**src/rtl/seq_pkg.sv**
```systemverilog
// Shared types and constants for the sequence player: FSM encoding, bus width defaults, LED-off value.
package seq_pkg;

  localparam int unsigned P_ADDR_DEF = 4;
  localparam int unsigned P_LED_DEF  = 4;
  localparam int unsigned P_TMR      = 8;

  localparam logic [P_LED_DEF-1:0] LED_OFF = '0;

  typedef enum logic [2:0] {
    IDLE  = 3'd0,
    FETCH = 3'd1,
    SHOW  = 3'd2,
    GAP   = 3'd3,
    DONE  = 3'd4
  } state_e;

endpackage

```
**src/rtl/hold_timer.sv**
```systemverilog
// Loadable tick down-counter; expire pulses when a tick takes the count from 1 to 0.
module hold_timer
  import seq_pkg::*;
#(
  parameter int unsigned P_W = P_TMR
) (
  input  logic           clk,
  input  logic           R,
  input  logic           load,
  input  logic [P_W-1:0] load_val,
  input  logic           tick,
  output logic           expire
);

  logic [P_W-1:0] cnt_q, cnt_d;

  // Load wins over a tick; the count saturates at zero.
  always_comb begin
    cnt_d = cnt_q;
    if (load) begin
      cnt_d = load_val;
    end else if (tick && (cnt_q != '0)) begin
      cnt_d = cnt_q - P_W'(1);
    end
  end

  assign expire = tick && (cnt_q == P_W'(1));

  always_ff @(posedge clk or negedge R) begin
    if (!R) begin
      cnt_q <= '0;
    end else begin
      cnt_q <= cnt_d;
    end
  end

endmodule

```
**src/rtl/sequence_player.sv**
```systemverilog
// Plays ROM patterns 0..round on the LEDs with tick-timed show/gap holds.
// Optional SEQ_PLAYER_SPEEDUP_EN shortens the show hold on later rounds.
module sequence_player
  import seq_pkg::*;
#(
  parameter int unsigned P_ADDR     = P_ADDR_DEF,
  parameter int unsigned P_LED      = P_LED_DEF,
  parameter int unsigned SHOW_TICKS = 2,
  parameter int unsigned GAP_TICKS  = 1
) (
  input  logic              clk,
  input  logic              R,
  input  logic              start,
  input  logic              abort,
  input  logic [P_ADDR-1:0] round,
  input  logic              tick,
  input  logic [P_LED-1:0]  rom_data,
  output logic [P_ADDR-1:0] rom_addr,
  output logic [P_LED-1:0]  leds,
  output logic              busy,
  output logic              done
);

  state_e            state_q, state_d;
  logic [P_ADDR-1:0] rom_addr_q, rom_addr_d;
  logic [P_ADDR-1:0] limit_q, limit_d;
  logic [P_LED-1:0]  leds_q, leds_d;
  logic              busy_q, busy_d;
  logic              done_q, done_d;

  logic              tmr_load;
  logic [P_TMR-1:0]  tmr_val;
  logic              tmr_tick;
  logic              tmr_expire;
  logic [P_TMR-1:0]  show_val;

`ifdef SEQ_PLAYER_SPEEDUP_EN
  logic [P_TMR-1:0] show_full;
  logic [P_TMR-1:0] show_shr;
  assign show_full = P_TMR'(SHOW_TICKS);
  assign show_shr  = show_full >> limit_q[3:2];
  assign show_val  = (show_shr == '0) ? P_TMR'(1) : show_shr;
`else
  assign show_val = P_TMR'(SHOW_TICKS);
`endif

  // Ticks only count while a hold is running; anywhere else they are dropped.
  assign tmr_tick = tick && !abort && ((state_q == SHOW) || (state_q == GAP));

  hold_timer #(.P_W(P_TMR)) u_hold_timer (
    .clk      (clk),
    .R        (R),
    .load     (tmr_load),
    .load_val (tmr_val),
    .tick     (tmr_tick),
    .expire   (tmr_expire)
  );

  always_comb begin
    state_d    = state_q;
    rom_addr_d = rom_addr_q;
    limit_d    = limit_q;
    leds_d     = leds_q;
    tmr_load   = 1'b0;
    tmr_val    = '0;

    if (abort) begin
      state_d  = IDLE;
      leds_d   = P_LED'(LED_OFF);
      tmr_load = 1'b1;
    end else begin
      unique case (state_q)
        IDLE: begin
          if (start) begin
            limit_d    = round;
            rom_addr_d = '0;
            state_d    = FETCH;
          end
        end
        FETCH: begin
          leds_d   = rom_data;
          tmr_load = 1'b1;
          tmr_val  = show_val;
          state_d  = SHOW;
        end
        SHOW: begin
          if (tmr_expire) begin
            leds_d   = P_LED'(LED_OFF);
            tmr_load = 1'b1;
            tmr_val  = P_TMR'(GAP_TICKS);
            state_d  = GAP;
          end
        end
        GAP: begin
          if (tmr_expire) begin
            if (rom_addr_q == limit_q) begin
              state_d = DONE;
            end else begin
              rom_addr_d = rom_addr_q + P_ADDR'(1);
              state_d    = FETCH;
            end
          end
        end
        DONE: begin
          state_d = IDLE;
        end
        default: begin
          state_d = IDLE;
        end
      endcase
    end

    busy_d = (state_d != IDLE);
    done_d = (state_d == DONE);
  end

  always_ff @(posedge clk or negedge R) begin
    if (!R) begin
      state_q    <= IDLE;
      rom_addr_q <= '0;
      limit_q    <= '0;
      leds_q     <= P_LED'(LED_OFF);
      busy_q     <= 1'b0;
      done_q     <= 1'b0;
    end else begin
      state_q    <= state_d;
      rom_addr_q <= rom_addr_d;
      limit_q    <= limit_d;
      leds_q     <= leds_d;
      busy_q     <= busy_d;
      done_q     <= done_d;
    end
  end

  assign rom_addr = rom_addr_q;
  assign leds     = leds_q;
  assign busy     = busy_q;
  assign done     = done_q;

endmodule

```
**config.mk**
```make
export PLATFORM = asap7
export DESIGN_NAME = sequence_player
export DESIGN_NICKNAME = d
export VERILOG_FILES = /design/src/rtl/seq_pkg.sv /design/src/rtl/hold_timer.sv /design/src/rtl/sequence_player.sv
export SDC_FILE = /design/constraint.sdc
export NUM_CORES = 1
export LEC_CHECK = 0
export BUFFER_PORTS_ARGS = -buffer_cell BUFx2_ASAP7_75t_R
export CAP_MARGIN = 5
export CORE_MARGIN = 1
export CORE_UTILIZATION = 36
export CORNER = BC
export CTS_CLUSTER_DIAMETER = 5
export DETAILED_ROUTE_END_ITERATION = 8
export GPL_TIMING_DRIVEN = 1
export PLACE_DENSITY = 0.54
export REMOVE_ABC_BUFFERS = 1
export SETUP_SLACK_MARGIN = 30.0
export SKIP_CTS_REPAIR_TIMING = 1
export SLEW_MARGIN = 40
export SYNTH_ARGS = -nofsm -noshare
export SYNTH_HDL_FRONTEND = slang
export SYNTH_SLANG_ARGS = --single-unit
```
**constraint.sdc**
```tcl
# times in ps, capacitances in fF
create_clock -name clk -period 280 [get_ports clk]
set_input_delay 84 -clock clk [delete_from_list [all_inputs] [get_ports clk]]
set_output_delay 84 -clock clk [all_outputs]
set_load 2 [all_outputs]
```
=== Word-level counts from Yosys, hierarchy flattened ===
Index checks and enable logic that the tools add are counted.

* Multiplexer cells: 21
* Bitwise logic cells: 1
* $add $sub $neg: 2
* Equality and inequality tests: 10
* Reductions and logical operators: 15

{| class="wikitable"
|+ Operator list
! kind !! number
|-
| 4-bit 2-to-1 mux || 5
|-
| 8-bit 2-to-1 mux || 2
|-
| 4-bit case mux with 2 select lines || 2
|-
| 3-bit 2-to-1 mux || 5
|-
| 3-bit case mux with 4 select lines || 1
|-
| 8-bit by 1-bit == test with 1-bit output, second input constant || 1
|-
| 8-bit nonzero test || 1
|-
| 8-bit by 1-bit subtractor with 8-bit output, second input constant || 1
|-
| 3-bit by 2-bit == test with 1-bit output, second input constant || 2
|-
| 2-bit != test, second input constant || 3
|-
| 3-bit nonzero test || 2
|-
| 5-bit AND reduction || 1
|-
| 4-bit by 1-bit adder with 4-bit output, second input constant || 1
|-
| 4-bit == test || 1
|-
| 1-bit logical AND || 4
|-
| 2-bit case mux with 2 select lines || 1
|-
| 2-bit nonzero test || 2
|-
| 3-bit by 1-bit == test with 1-bit output, second input constant || 1
|-
| 3-bit == test, second input constant || 1
|-
| 3-bit zero test || 1
|-
| 1-bit 2-to-1 mux || 3
|-
| 3-bit != test, second input constant || 1
|-
| 3-bit AND reduction || 1
|-
| 2-bit 2-to-1 mux || 1
|-
| other kinds (5) || 5
|}

* Register bits: 25
* Output and inout port bits: 10
* Word-level logic and storage cells: 56
* Bits of input ports: 13

=== Depth between registers and ports, before layout ===
Gate-level depths: netlist (run 1).

* Word-level depth: 8
* Depth in mapped cells: 6
* Mapped depth without buffers: 5

=== Hierarchy ===
Synthesis (run 1) repeated with hierarchy kept, for this count alone.

* Cells, all modules: 162
* Area total of the unflattened synthesis: 23.007 sq um

{| class="wikitable"
|+ Modules (own cells, without submodules)
! module !! area an instance (sq um) !! cells each !! times used !! sequential area each (sq um)
|-
| sequence_player || 14.974 || 105 || 1 || 6.065
|-
| hold_timer || 8.034 || 57 || 1 || 3.033
|}

=== Worst setup path before layout (run 1) ===
OpenSTA, ideal clock, no wires.

* Path kind: input to register
* From: input abort
* To: register u_hold_timer.cnt_q[1]
* Path slack: 71.9 ps
* Required time: 265.3 ps
* Data arrival time: 193.4 ps
* Cell stages on the path: 5
* Buffers on the path: 1
* Library setup time: 14.7 ps
* Path through: BUFx2 AO31x2 AO31x2 OA21x2 OA21x2

* Cells in the longest elaborated chain, start to end: 8
* Elaborated cells on any way between the ends: 11
* Classes of those cells: 5 x mux; 6 x reduce/logical

{| class="wikitable"
|+ Ends and longest elaborated chain
! item !! RTL line !! RTL
|-
| start: declaration || sequence_player.sv:14 || <nowiki>input logic abort,</nowiki>
|-
| 1-bit zero test || sequence_player.sv:48 || <nowiki>assign tmr_tick = tick && !abort && ((state_q == SHOW) || (state_q == GAP));</nowiki>
|-
| 1-bit logical AND (2 in a row) || sequence_player.sv:48 ||
|-
| 1-bit logical AND || hold_timer.sv:27 || <nowiki>assign expire = tick && (cnt_q == P_W'(1));</nowiki>
|-
| 1-bit 2-to-1 mux || sequence_player.sv:87 || <nowiki>if (tmr_expire) begin</nowiki>
|-
| 1-bit case mux with 2 select lines || sequence_player.sv:72 || <nowiki>unique case (state_q)</nowiki>
|-
| 1-bit 2-to-1 mux || sequence_player.sv:67 || <nowiki>if (abort) begin</nowiki>
|-
| 8-bit 2-to-1 mux or 2-bit nonzero test (tied branches) || n/a ||
|-
| end signal: assignment || hold_timer.sv:33 || <nowiki>cnt_q <= cnt_d;</nowiki>
|-
| end: declaration || hold_timer.sv:15 || <nowiki>logic [P_W-1:0] cnt_q, cnt_d;</nowiki>
|}

Several ways; a longest one is shown, not always the timed one.
A chain may end at the register's enable or synchronous reset.

=== Final worst setup path (run 1) ===
* From: register rom_addr_q[0] (netlist: rom_addr[0])
* To: output rom_addr[0]

{| class="wikitable"
|+ RTL lines
! item !! RTL line !! RTL
|-
| start: declaration || sequence_player.sv:25 || <nowiki>logic [P_ADDR-1:0] rom_addr_q, rom_addr_d;</nowiki>
|-
| start signal: assignment || sequence_player.sv:127 || <nowiki>rom_addr_q <= rom_addr_d;</nowiki>
|-
| end: declaration || sequence_player.sv:18 || <nowiki>output logic [P_ADDR-1:0] rom_addr,</nowiki>
|}

No word-level cell between the ends.

==> results of run 1 <==
==> power groups by stage <==
stage	Sequential (mW)	Clock (mW)	Combinational, mW
after floorplan	0.109	0	0.0532
after global placement	0.110	0	0.0663
after detailed placement	0.110	0	0.0667
after CTS	0.107	0.0613	0.0669
after global routing	0.108	0.0642	0.0702
final	0.107	0.0588	0.0668
==> per-layer routing <==
layer / track usage / share of wire / vias up
M1: - / - / 567
M2: 0.113 / 0.40 / 815
M3: 0.105 / 0.49 / 57
M4: 0.0135 / 0.053 / 21
M5: 0.0242 / 0.048 / 0
M6: 0 / 0 / 0
M7: 0 / 0 / -
==> cell usage after synthesis (3+ instances only) <==
library cell	count	area (um^2)
DFFASRHQNx1	25	9.48
INVx1	23	1.01
OA21x2	8	0.816
NAND2x1	4	0.350
AO21x1	7	0.612
AND3x1	4	0.350
XNOR2x1	4	0.700
OR3x1	3	0.262
OR4x1	6	0.612
AND2x2	12	1.05
NOR2x1	9	0.787
AND4x1	5	0.510
OAI21x1	4	0.467
XNOR2x2	5	0.802
==> sequential cells by signal, summed over array words and instances (netlist names) <==
signal	count
busy	1
done	1
leds	4
limit_q	4
rom_addr	4
state_q	3
u_hold_timer.cnt_q	8
==> through the flow <==
step           hold WS [ps]  cell area [um^2]  utilization  power (mW)  cells
3_5_place_dp           38.1              25.7        0.440       0.177    247
3_3_place_gp           38.0              25.7        0.440       0.176    247
2_1_floorplan          36.9              22.5            -       0.162    169
5_1_grt                39.9              26.0        0.445       0.242    251
6_report               38.6              26.0        0.445       0.233    251
4_1_cts                38.7              26.0        0.445       0.235    251
==> placed cells by master, fill, tap and decap left out, types with 2 or more instances in the layout <==
cell type,netlist,routed
AND2x2,12,12
AND3x1,4,4
AND4x1,5,5
AND4x2,2,2
AO21x1,7,7
AO22x2,2,2
AO31x2,2,2
AOI211x1,2,2
AOI21x1,2,2
BUFx2,1,26
DFFASRHQNx1,25,25
INVx1,23,23
NAND2x1,4,4
NAND3x1,2,2
NOR2x1,9,9
OA21x2,8,8
OAI21x1,4,4
OR3x1,3,3
OR4x1,6,6
TIEHIx1,1,25
XNOR2x1,4,4
XNOR2x2,5,5
==> critical path, stage by stage, from the launching register on <==
cell and delay (ps):
DFFASRHQNx1 59, INVx1 17, BUFx2 18
==> worst min-delay path by stage <==
stage	slack [ps]	end	startpoint
after floorplan	37	leds[0]	leds[0]
final	39	leds[0]	leds[0]
after CTS	39	leds[2]	leds[2]
after global placement	38	leds[0]	leds[0]
after global routing	40	leds[2]	leds[2]
after detailed placement	38	leds[2]	leds[2]
==> final cells by class <==
type / count / area, um^2 / share of cell area
sequential: 25 / 9.48 / 0.365
tap: 56 / 1.63 / 0.0629
timing repair buffer: 22 / 1.60 / 0.0617
clock buffer: 4 / 0.292 / 0.0112
tie: 25 / 1.09 / 0.0421
multi-input combinational: 95 / 10.8 / 0.416
inverter: 24 / 1.08 / 0.0415
==> cells by family after synthesis <==
family	Yosys count	share of synthesized area
buf+inv	27	0.0638
other cells	1	0.00201
xor+xnor	9	0.0692
compound gates	32	0.179
simple gates	54	0.249
flops	25	0.437
==> impl_metrics.env, run 1 <==
export IMPL_vdd_drop_max_mv=1.71
export IMPL_post_dp_hpwl_um=308
export IMPL_cts_clk_slew_worst_paths_ps=30
export IMPL_finClkSkew_ps=3.35
export IMPL_async_reset_ff_frac=1.00
export IMPL_slew_limit_headroom=0.745
export IMPL_num_rows=28
export IMPL_comb_power_share=0.287
export IMPL_vias=1460
export IMPL_grt_max_degree=26
export IMPL_pre_cts_slack_ps=47.6
export IMPL_timing_critical_path_to_type="output pin"
export IMPL_clkSinkCount=25
export IMPL_drt_first_pass_iters=2
export IMPL_grt_use_total=0.0522
export IMPL_power_per_cell_area_nw_per_um2=8950
export IMPL_drv_max_cap_violation_count=0
export IMPL_rsz_0062_raised_after_global_routing="no"
export IMPL_timing_hold_violations_final=0
export IMPL_layout_min_cycle_time_ps=215
export IMPL_clockPowerShare=0.253
export IMPL_cts_inserted_buffers=3
export IMPL_synthesis_area_per_instance_um2=0.147
export IMPL_yosysWarnings=1
export IMPL_synthFlopType="DFFASRHQNx1"
export IMPL_cellInternalPower_mw=0.148
export IMPL_maxClockFrequency_mhz=4640
export IMPL_die_h_um=9.77
export IMPL_power_leakage_nw=11.8
export IMPL_min_path_type="flip-flop to flip-flop"
export IMPL_r2r_start="state_q[0]"
export IMPL_fill_cells=316
export IMPL_post_route_period_util=0.769
export IMPL_tritoncts="built"
export IMPL_critical_path_peak_fanout=4
export IMPL_timing_critical_path_required_ps=196
export IMPL_drt_vias_per_instance=5.82
export IMPL_setup_worst_path_start_class="flip-flop"
export IMPL_layout_drive_gt1_share=0.323
export IMPL_switching_share=0.362
export IMPL_vias_in_the_first_global_route=1405
export IMPL_drt_wirelength_per_cell_um=1.57
export IMPL_worst_endpoint_arrival_ps=131
export IMPL_ant_nets=0
export IMPL_tightestPinTransition_ps=81.7
export IMPL_finalNetCount=209
export IMPL_synthesis_instances=148
export IMPL_worst_r2r_cell_count=5
export IMPL_fin_tns_setup_ps=0
export IMPL_synth_distinct_cells=37
export IMPL_top_level_ports=23
export IMPL_drc=0
export IMPL_rr_endpoint="rom_addr[1]"
export IMPL_globalRoute_totalOverflow=0
export IMPL_cts_root_buf="BUFx2"
export IMPL_clk_path_buf_depth=2
export IMPL_synth_area_um2=21.7
export IMPL_status="finished clean"
export IMPL_critPathKind="flip-flop to output pin"
export IMPL_finalWeightedCongestion=0.537
export IMPL_wl_m2_um=158
export IMPL_syn2layout_area_growth_pct=19.7
export IMPL_setup_worst_path_start="rom_addr[0]"
export IMPL_port_buffers=22
export IMPL_htreeDepth=1
export IMPL_p_seq_frac=0.460
export IMPL_floorplan_core_area_um2=58.4
export IMPL_wl_m4_um=21
export IMPL_drv_slew=0
export IMPL_yosysSeqAreaShare=0.437
export IMPL_die_width_um=9.77
export IMPL_setup_violations_final=0
export IMPL_drt_first_iter_violations=24
export IMPL_starting_density=0.372
export IMPL_diodes=0
export IMPL_endpoint="rom_addr[0]"
export IMPL_total_switching_power_mw=0.0842
export IMPL_routed_wl_m3_um=194
export IMPL_regToRegSetupSlack_ps=86
export IMPL_routed_wl_um=395
export IMPL_timing_final_ws_setup_ps=64.6
export IMPL_total_die_area_um2=95.4
export IMPL_clk_latency_ps=37
export IMPL_synth_ff_latch_count=25
export IMPL_whs_path_cells=1
export IMPL_grt_first_pass_wirelength_um=648
(Power assumes the default switching activity.)
==> inputs of run 2 (changes only) <==
==> constraint.sdc (replaced) <==
# times in ps, capacitances in fF
create_clock -name clk -period 220 [get_ports clk]
set_input_delay 66 -clock clk [delete_from_list [all_inputs] [get_ports clk]]
set_output_delay 66 -clock clk [all_outputs]
set_load 2 [all_outputs]
==> run 2 against run 1 <==
Compared with the run above:
- count of clock-buffer cells in the layout stayed put
- die area stayed put
- utilization is 0.92 points higher
- total power is 29% higher
- final area is 2.1% higher
- first-iteration DRC count is 25% higher
- via count is 0.68% higher
- hold slack worse by 1.2 ps
- sequential power is 26% higher
- cell count is 2.4% higher
- clock power is 29% higher
- register-to-register slack worse by 53 ps
- critical path type unchanged
- critical endpoint is now rom_addr[2]
- largest cell class unchanged
==> impl_metrics.env, run 2 (synthesis results as in run 1) <==
export IMPL_status="finished clean"
export IMPL_timing_hold_violations_final=0
export IMPL_drv_slew=0
export IMPL_clk_path_buf_depth=2
export IMPL_slew_limit_headroom=0.745
export IMPL_multiInputGateArea_um2=10.8
export IMPL_fin_tns_setup_ps=0
export IMPL_path_cells="INVx1 -> BUFx2"
export IMPL_worst_endpoint_arrival_ps=122
export IMPL_worst_r2r_cell_count=6
export IMPL_vias_in_the_first_global_route=1407
export IMPL_total_die_area_um2=95.4
export IMPL_routed_wl_m3_um=190
export IMPL_cts_clk_slew_worst_paths_ps=31
export IMPL_syn2layout_area_growth_pct=22.2
export IMPL_port_buffers=22
export IMPL_layout_min_cycle_time_ps=188
export IMPL_cts_root_buf="BUFx2"
export IMPL_critPathKind="flip-flop to output pin"
export IMPL_max_reg_flops=8
export IMPL_drt_first_pass_iters=2
export IMPL_wl_m4_um=28
export IMPL_min_path_type="input port to async pin"
export IMPL_setup_worst_path_start_class="flip-flop"
export IMPL_vias=1470
export IMPL_rr_endpoint="rom_addr[0]"
export IMPL_diodes=0
export IMPL_finClkSkew_ps=4.12
export IMPL_report_power_total_mw=0.300
export IMPL_timing_final_ws_setup_ps=32.0
export IMPL_layout_cells_most_common_list="BUFx2 (26), DFFASRHQNx1 (25), TIEHIx1 (25)"
export IMPL_timing_critical_path_required_ps=154
export IMPL_max_flop_register="u_hold_timer.cnt_q"
export IMPL_fill_cells=308
export IMPL_tritoncts="built"
export IMPL_starting_density=0.372
export IMPL_wl_m2_um=158
export IMPL_regToRegSetupSlack_ps=33
export IMPL_post_route_period_util=0.854
export IMPL_rsz_0062_raised_after_global_routing="yes"
export IMPL_drv_max_cap_violation_count=0
export IMPL_final_seq_area_um2=9.48
export IMPL_die_width_um=9.77
export IMPL_post_dp_hpwl_um=300
export IMPL_power_leakage_nw=12.6
export IMPL_pre_cts_slack_ps=27.8
export IMPL_r2r_start="rom_addr[2]"
export IMPL_vdd_drop_max_mv=2.61
export IMPL_drt_vias_per_instance=5.72
export IMPL_finalWeightedCongestion=0.531
export IMPL_clkSinkCount=25
export IMPL_layout_drive_gt1_share=0.348
export IMPL_finalNetCount=215
export IMPL_tightestPinTransition_ps=81.7
export IMPL_num_rows=28
export IMPL_clk_latency_ps=37
export IMPL_grt_use_total=0.0531
export IMPL_htreeDepth=1
export IMPL_grt_max_degree=26
export IMPL_timing_critical_path_to_type="output pin"
export IMPL_setup_violations_final=0
export IMPL_drt_wirelength_per_cell_um=1.53
export IMPL_critical_path_peak_fanout=3
export IMPL_max_stage_delay_ps=50
export IMPL_routed_wl_um=392
export IMPL_most_common_library_cell_in_the_layout_ignoring_fill_and_taps="BUFx2"
export IMPL_ant_nets=0
export IMPL_drc=0
export IMPL_power_per_cell_area_nw_per_um2=11300
export IMPL_maxClockFrequency_mhz=5320
export IMPL_grt_first_pass_wirelength_um=660
export IMPL_cts_inserted_buffers=3
export IMPL_floorplan_core_area_um2=58.4
export IMPL_drt_first_iter_violations=30
export IMPL_globalRoute_totalOverflow=0
export IMPL_critical_path_slowest_cell="DFFASRHQNx1"
export IMPL_die_h_um=9.77
export IMPL_top_level_ports=23
-- run 2: changes by cell type in the layout (fill, tap and decap cells not counted) --
cell	before	now
BUFx3	0	6
INVx1	23	22
INVx2	0	1
-- run 2: stage by stage --
step           cell area, um^2  hold WS, ps  instances   util
2_1_floorplan             22.5         36.9        169      -
4_1_cts                   26.2         36.7        254  0.450
3_3_place_gp              26.0         37.9        250  0.445
5_1_grt                   26.5         36.5        257  0.454
3_5_place_dp              26.0         38.2        250  0.445
6_report                  26.5         37.4        257  0.454
-- run 2: worst max path at each step --
stage,start,end,slack (ps)
floorplan,u_hold_timer.cnt_q[2],u_hold_timer.cnt_q[1],41
global placement,abort,u_hold_timer.cnt_q[4],28
detailed placement,abort,u_hold_timer.cnt_q[0],28
CTS,rom_addr[0],rom_addr[0],19
global route,rom_addr[2],rom_addr[2],26
finish,rom_addr[2],rom_addr[2],32
-- run 2: critical path, delay by kind of cell (launching register included) --
| kind | cells | cell delay [ps] |
|---|---|---|
| buf+inv | 2 | 36 |
| flops | 1 | 50 |
-- run 2: area by class of cell --
type,count,share of cell area
Clock buffer,4,0.0110
Sequential cell,25,0.357
Tie cell,25,0.0412
Multi-Input combinational cell,95,0.407
Tap cell,56,0.0616
Inverter,24,0.0412
Timing Repair Buffer,28,0.0803
-- run 2: where the power goes --
| group | switching, mW | total [mW] | leakage [nW] | internal (mW) |
|---|---|---|---|---|
| clock | 0.0513 | 0.0758 | 0.174 | 0.0245 |
| combinational | 0.0454 | 0.0888 | 9.79 | 0.0434 |
| sequential | 0.0120 | 0.135 | 2.60 | 0.123 |
-- run 2: metal layers --
metal,GRT usage,up-vias,share of wire
M1,-,579,-
M2,0.120,796,0.40
M3,0.104,75,0.48
M4,0.0135,20,0.071
M5,0.0215,0,0.038
M6,0,0,0
M7,0,-,0
==> inputs of run 3 (changes only) <==
--- a/config.mk
+++ b/config.mk
@@ -5,15 +5,16 @@
 export SDC_FILE = /design/constraint.sdc
 export NUM_CORES = 1
 export LEC_CHECK = 0
+export ABC_AREA = 1
 export BUFFER_PORTS_ARGS = -buffer_cell BUFx2_ASAP7_75t_R
 export CAP_MARGIN = 5
 export CORE_MARGIN = 1
-export CORE_UTILIZATION = 36
+export CORE_UTILIZATION = 58
 export CORNER = BC
 export CTS_CLUSTER_DIAMETER = 5
 export DETAILED_ROUTE_END_ITERATION = 8
 export GPL_TIMING_DRIVEN = 1
-export PLACE_DENSITY = 0.54
+export PLACE_DENSITY = 0.79
 export REMOVE_ABC_BUFFERS = 1
 export SETUP_SLACK_MARGIN = 30.0
 export SKIP_CTS_REPAIR_TIMING = 1
==> constraint.sdc (replaced) <==
# times in ps, capacitances in fF
create_clock -name clk -period 220 [get_ports clk]
set_input_delay 0 -clock clk [delete_from_list [all_inputs] [get_ports clk]]
set_output_delay 0 -clock clk [all_outputs]
set_load 2 [all_outputs]
==> run 3 against run 2 <==
Compared with the run above:
- non-clock buffer count up 36
- critical path depth up 7
- count of clock-buffer cells in the layout unchanged
- largest power group unchanged
- first-iteration DRC count down 63%
- synthesized cell count up 7.4%
- via count up 13%
- highest routed layer unchanged
- global-route usage up 1.4 points
- clock skew down 0.99 ps
- utilization up 37 points
- combinational power up 49%
- final area up 15%
==> impl_metrics.env, run 3 <==
export IMPL_synth_top_cell_area_share=0.415
export IMPL_layout_min_cycle_time_ps=188
export IMPL_tritoncts="built"
export IMPL_slew_limit_headroom=0.751
export IMPL_synthesis_area_per_instance_um2=0.144
export IMPL_most_common_library_cell_in_the_layout_ignoring_fill_and_taps="BUFx2"
export IMPL_grt_use_total=0.0670
export IMPL_vias_in_the_first_global_route=1399
export IMPL_path_cells="INVx2 -> NAND2x2 -> NOR2x2 -> INVx3 -> NOR2x1 -> NOR2x2 -> INVx2 -> NAND2x2 -> OAI21x1"
export IMPL_die_width_um=8.28
export IMPL_timing_hold_violations_final=0
export IMPL_floorplan_core_area_um2=36.9
export IMPL_max_stage_delay_ps=53
export IMPL_post_dp_hpwl_um=292
export IMPL_routed_wl_um=414
export IMPL_drt_first_pass_iters=2
export IMPL_timing_critical_path_required_ps=243
export IMPL_htreeDepth=1
export IMPL_ys_top_cells_by_count="DFFASRHQNx1 (25), NAND2x1 (21), INVx1 (18)"
export IMPL_timing_critical_path_to_type="flip-flop"
export IMPL_clk_path_buf_depth=2
export IMPL_status="finished clean"
export IMPL_port_buffers=22
export IMPL_wl_m4_um=34
export IMPL_finalWeightedCongestion=0.543
export IMPL_min_path_type="input port to flip-flop"
export IMPL_diodes=0
export IMPL_synth_top_cell_by_area="DFFASRHQNx1"
export IMPL_setup_worst_path_start_class="flip-flop"
export IMPL_critPathKind="flip-flop to flip-flop"
export IMPL_drc=0
export IMPL_power_leakage_nw=16.4
export IMPL_final_core_util=0.826
export IMPL_tightestPinTransition_ps=79.6
export IMPL_clkSinkCount=25
export IMPL_max_flop_register="u_hold_timer.cnt_q"
export IMPL_globalRoute_totalOverflow=0
export IMPL_drt_first_iter_violations=11
export IMPL_maxClockFrequency_mhz=5320
export IMPL_critical_path_peak_fanout=6
export IMPL_setup_violations_final=0
export IMPL_synth_distinct_cells=29
export IMPL_power_per_cell_area_nw_per_um2=11300
export IMPL_cts_root_buf="BUFx2"
export IMPL_syn2layout_area_growth_pct=33.4
export IMPL_ant_nets=0
export IMPL_die_h_um=8.28
export IMPL_drv_slew=0
export IMPL_pre_cts_slack_ps=26.5
export IMPL_cts_inserted_buffers=3
export IMPL_clk_latency_ps=36
export IMPL_synth_ff_latch_count=25
export IMPL_fin_tns_setup_ps=0
export IMPL_layout_drive_gt1_share=0.414
export IMPL_drt_vias_per_instance=5.65
export IMPL_synth_area_um2=22.8
export IMPL_rsz_0062_raised_after_global_routing="yes"
export IMPL_grt_first_pass_wirelength_um=593
export IMPL_synthesis_instances=159
export IMPL_timing_final_ws_setup_ps=32.1
export IMPL_top_level_ports=23
export IMPL_finalNetCount=265
export IMPL_routed_wl_m3_um=216
export IMPL_async_reset_ff_frac=1.00
export IMPL_total_die_area_um2=68.5
export IMPL_synthTopCellsByArea="DFFASRHQNx1 (41%), OAI21x1 (8.7%), NAND2x1 (8.0%), AO21x1 (4.6%), NOR2x2 (3.8%)"
export IMPL_synthFlopType="DFFASRHQNx1"
export IMPL_wl_m2_um=150
export IMPL_finClkSkew_ps=3.13
export IMPL_starting_density=0.619
export IMPL_worst_endpoint_arrival_ps=211
export IMPL_yosysSeqAreaShare=0.415
export IMPL_max_reg_flops=8
export IMPL_layout_cells_most_common_list="BUFx2 (56), DFFASRHQNx1 (25), TIEHIx1 (25)"
export IMPL_vias=1667
export IMPL_critical_path_slowest_cell="DFFASRHQNx1"
export IMPL_yosysWarnings=1
export IMPL_drv_max_cap_violation_count=0
export IMPL_grt_max_degree=26
export IMPL_cts_clk_slew_worst_paths_ps=29
export IMPL_vdd_drop_max_mv=3.69
export IMPL_num_rows=22
export IMPL_post_route_period_util=0.854
export IMPL_synth_most_common_cell="DFFASRHQNx1"
export IMPL_fill_cells=180
export IMPL_drt_wirelength_per_cell_um=1.40
-- run 3: changes by cell type in the layout (fill, tap and decap cells not counted), sizes merged, moves of 3 or more --
cell   change
NAND2     +20
OR4        -5
XNOR2      -3
OR3        -3
AO21       +5
OA21       -3
AND2      -10
OAI21     +13
AO22       -3
AOI21      +5
BUF       +36
NOR2       +5
-- run 3: power breakdown --
part / internal (mW) / total, mW / switching [mW]
logic: 0.0638 / 0.132 / 0.0684
clock network: 0.0245 / 0.0729 / 0.0485
registers: 0.127 / 0.139 / 0.0123
-- run 3: final timing paths --
kind / endpoint / slack, ps / cells past startpoint / startpoint
min reg2reg: leds[3] / 47 / 2 / leds[3]
max reg2reg: rom_addr[3] / 32 / 9 / state_q[1]
max in group asynchronous: u_hold_timer.cnt_q[0] / 195 / 4 / R
max: rom_addr[3] / 32 / 9 / state_q[1]
min: state_q[2] / 3 / 4 / tick
min in group asynchronous: rom_addr[3] / 4 / 4 / R
-- run 3: metal layers --
metal	vias up	global-route usage	share of wire
M1	672	-	-
M2	899	0.152	0.36
M3	80	0.137	0.52
M4	16	0.0129	0.082
M5	0	0.0232	0.031
M6	0	0	0
M7	-	0	0
-- run 3: cell families (layout without fill, tap and decap cells) --
family | count (synthesis) | count (layout) | share of synthesized area
AO/OA/AOI/OAI | 40 | 41 | 0.186
XOR/XNOR | 8 | 8 | 0.0581
buffers and inverters | 26 | 93 | 0.0581
flip-flops | 25 | 25 | 0.415
other | 1 | 25 | 0.00191
AND/OR/NAND/NOR | 59 | 59 | 0.281
-- run 3: layout make-up --
type / count / area (um^2) / area share
multi-input combinational: 108 / 12.2 / 0.401
sequential: 25 / 9.48 / 0.311
timing repair buffer: 64 / 4.84 / 0.159
tap: 44 / 1.28 / 0.0421
inverter: 25 / 1.25 / 0.0411
tie: 25 / 1.09 / 0.0359
clock buffer: 4 / 0.292 / 0.00957
-- run 3: through the flow --
stage | cells | hold WS [ps] | cell area, um^2 | power [mW]
floorplan | 182 | -16.9 | 23.8 | 0.231
CTS | 254 | -28.9 | 27.2 | 0.324
global route | 295 | 1.69 | 30.5 | 0.357
finish | 295 | 2.52 | 30.5 | 0.344
global placement | 250 | 13.5 | 26.9 | 0.250
detailed placement | 250 | 13.9 | 26.9 | 0.252
-- run 3: critical path, delay by kind of cell (launching register included) --
family	cells	cell delay, ps
simple gates	5	76
flops	1	53
buf+inv	3	32
compound gates	1	11
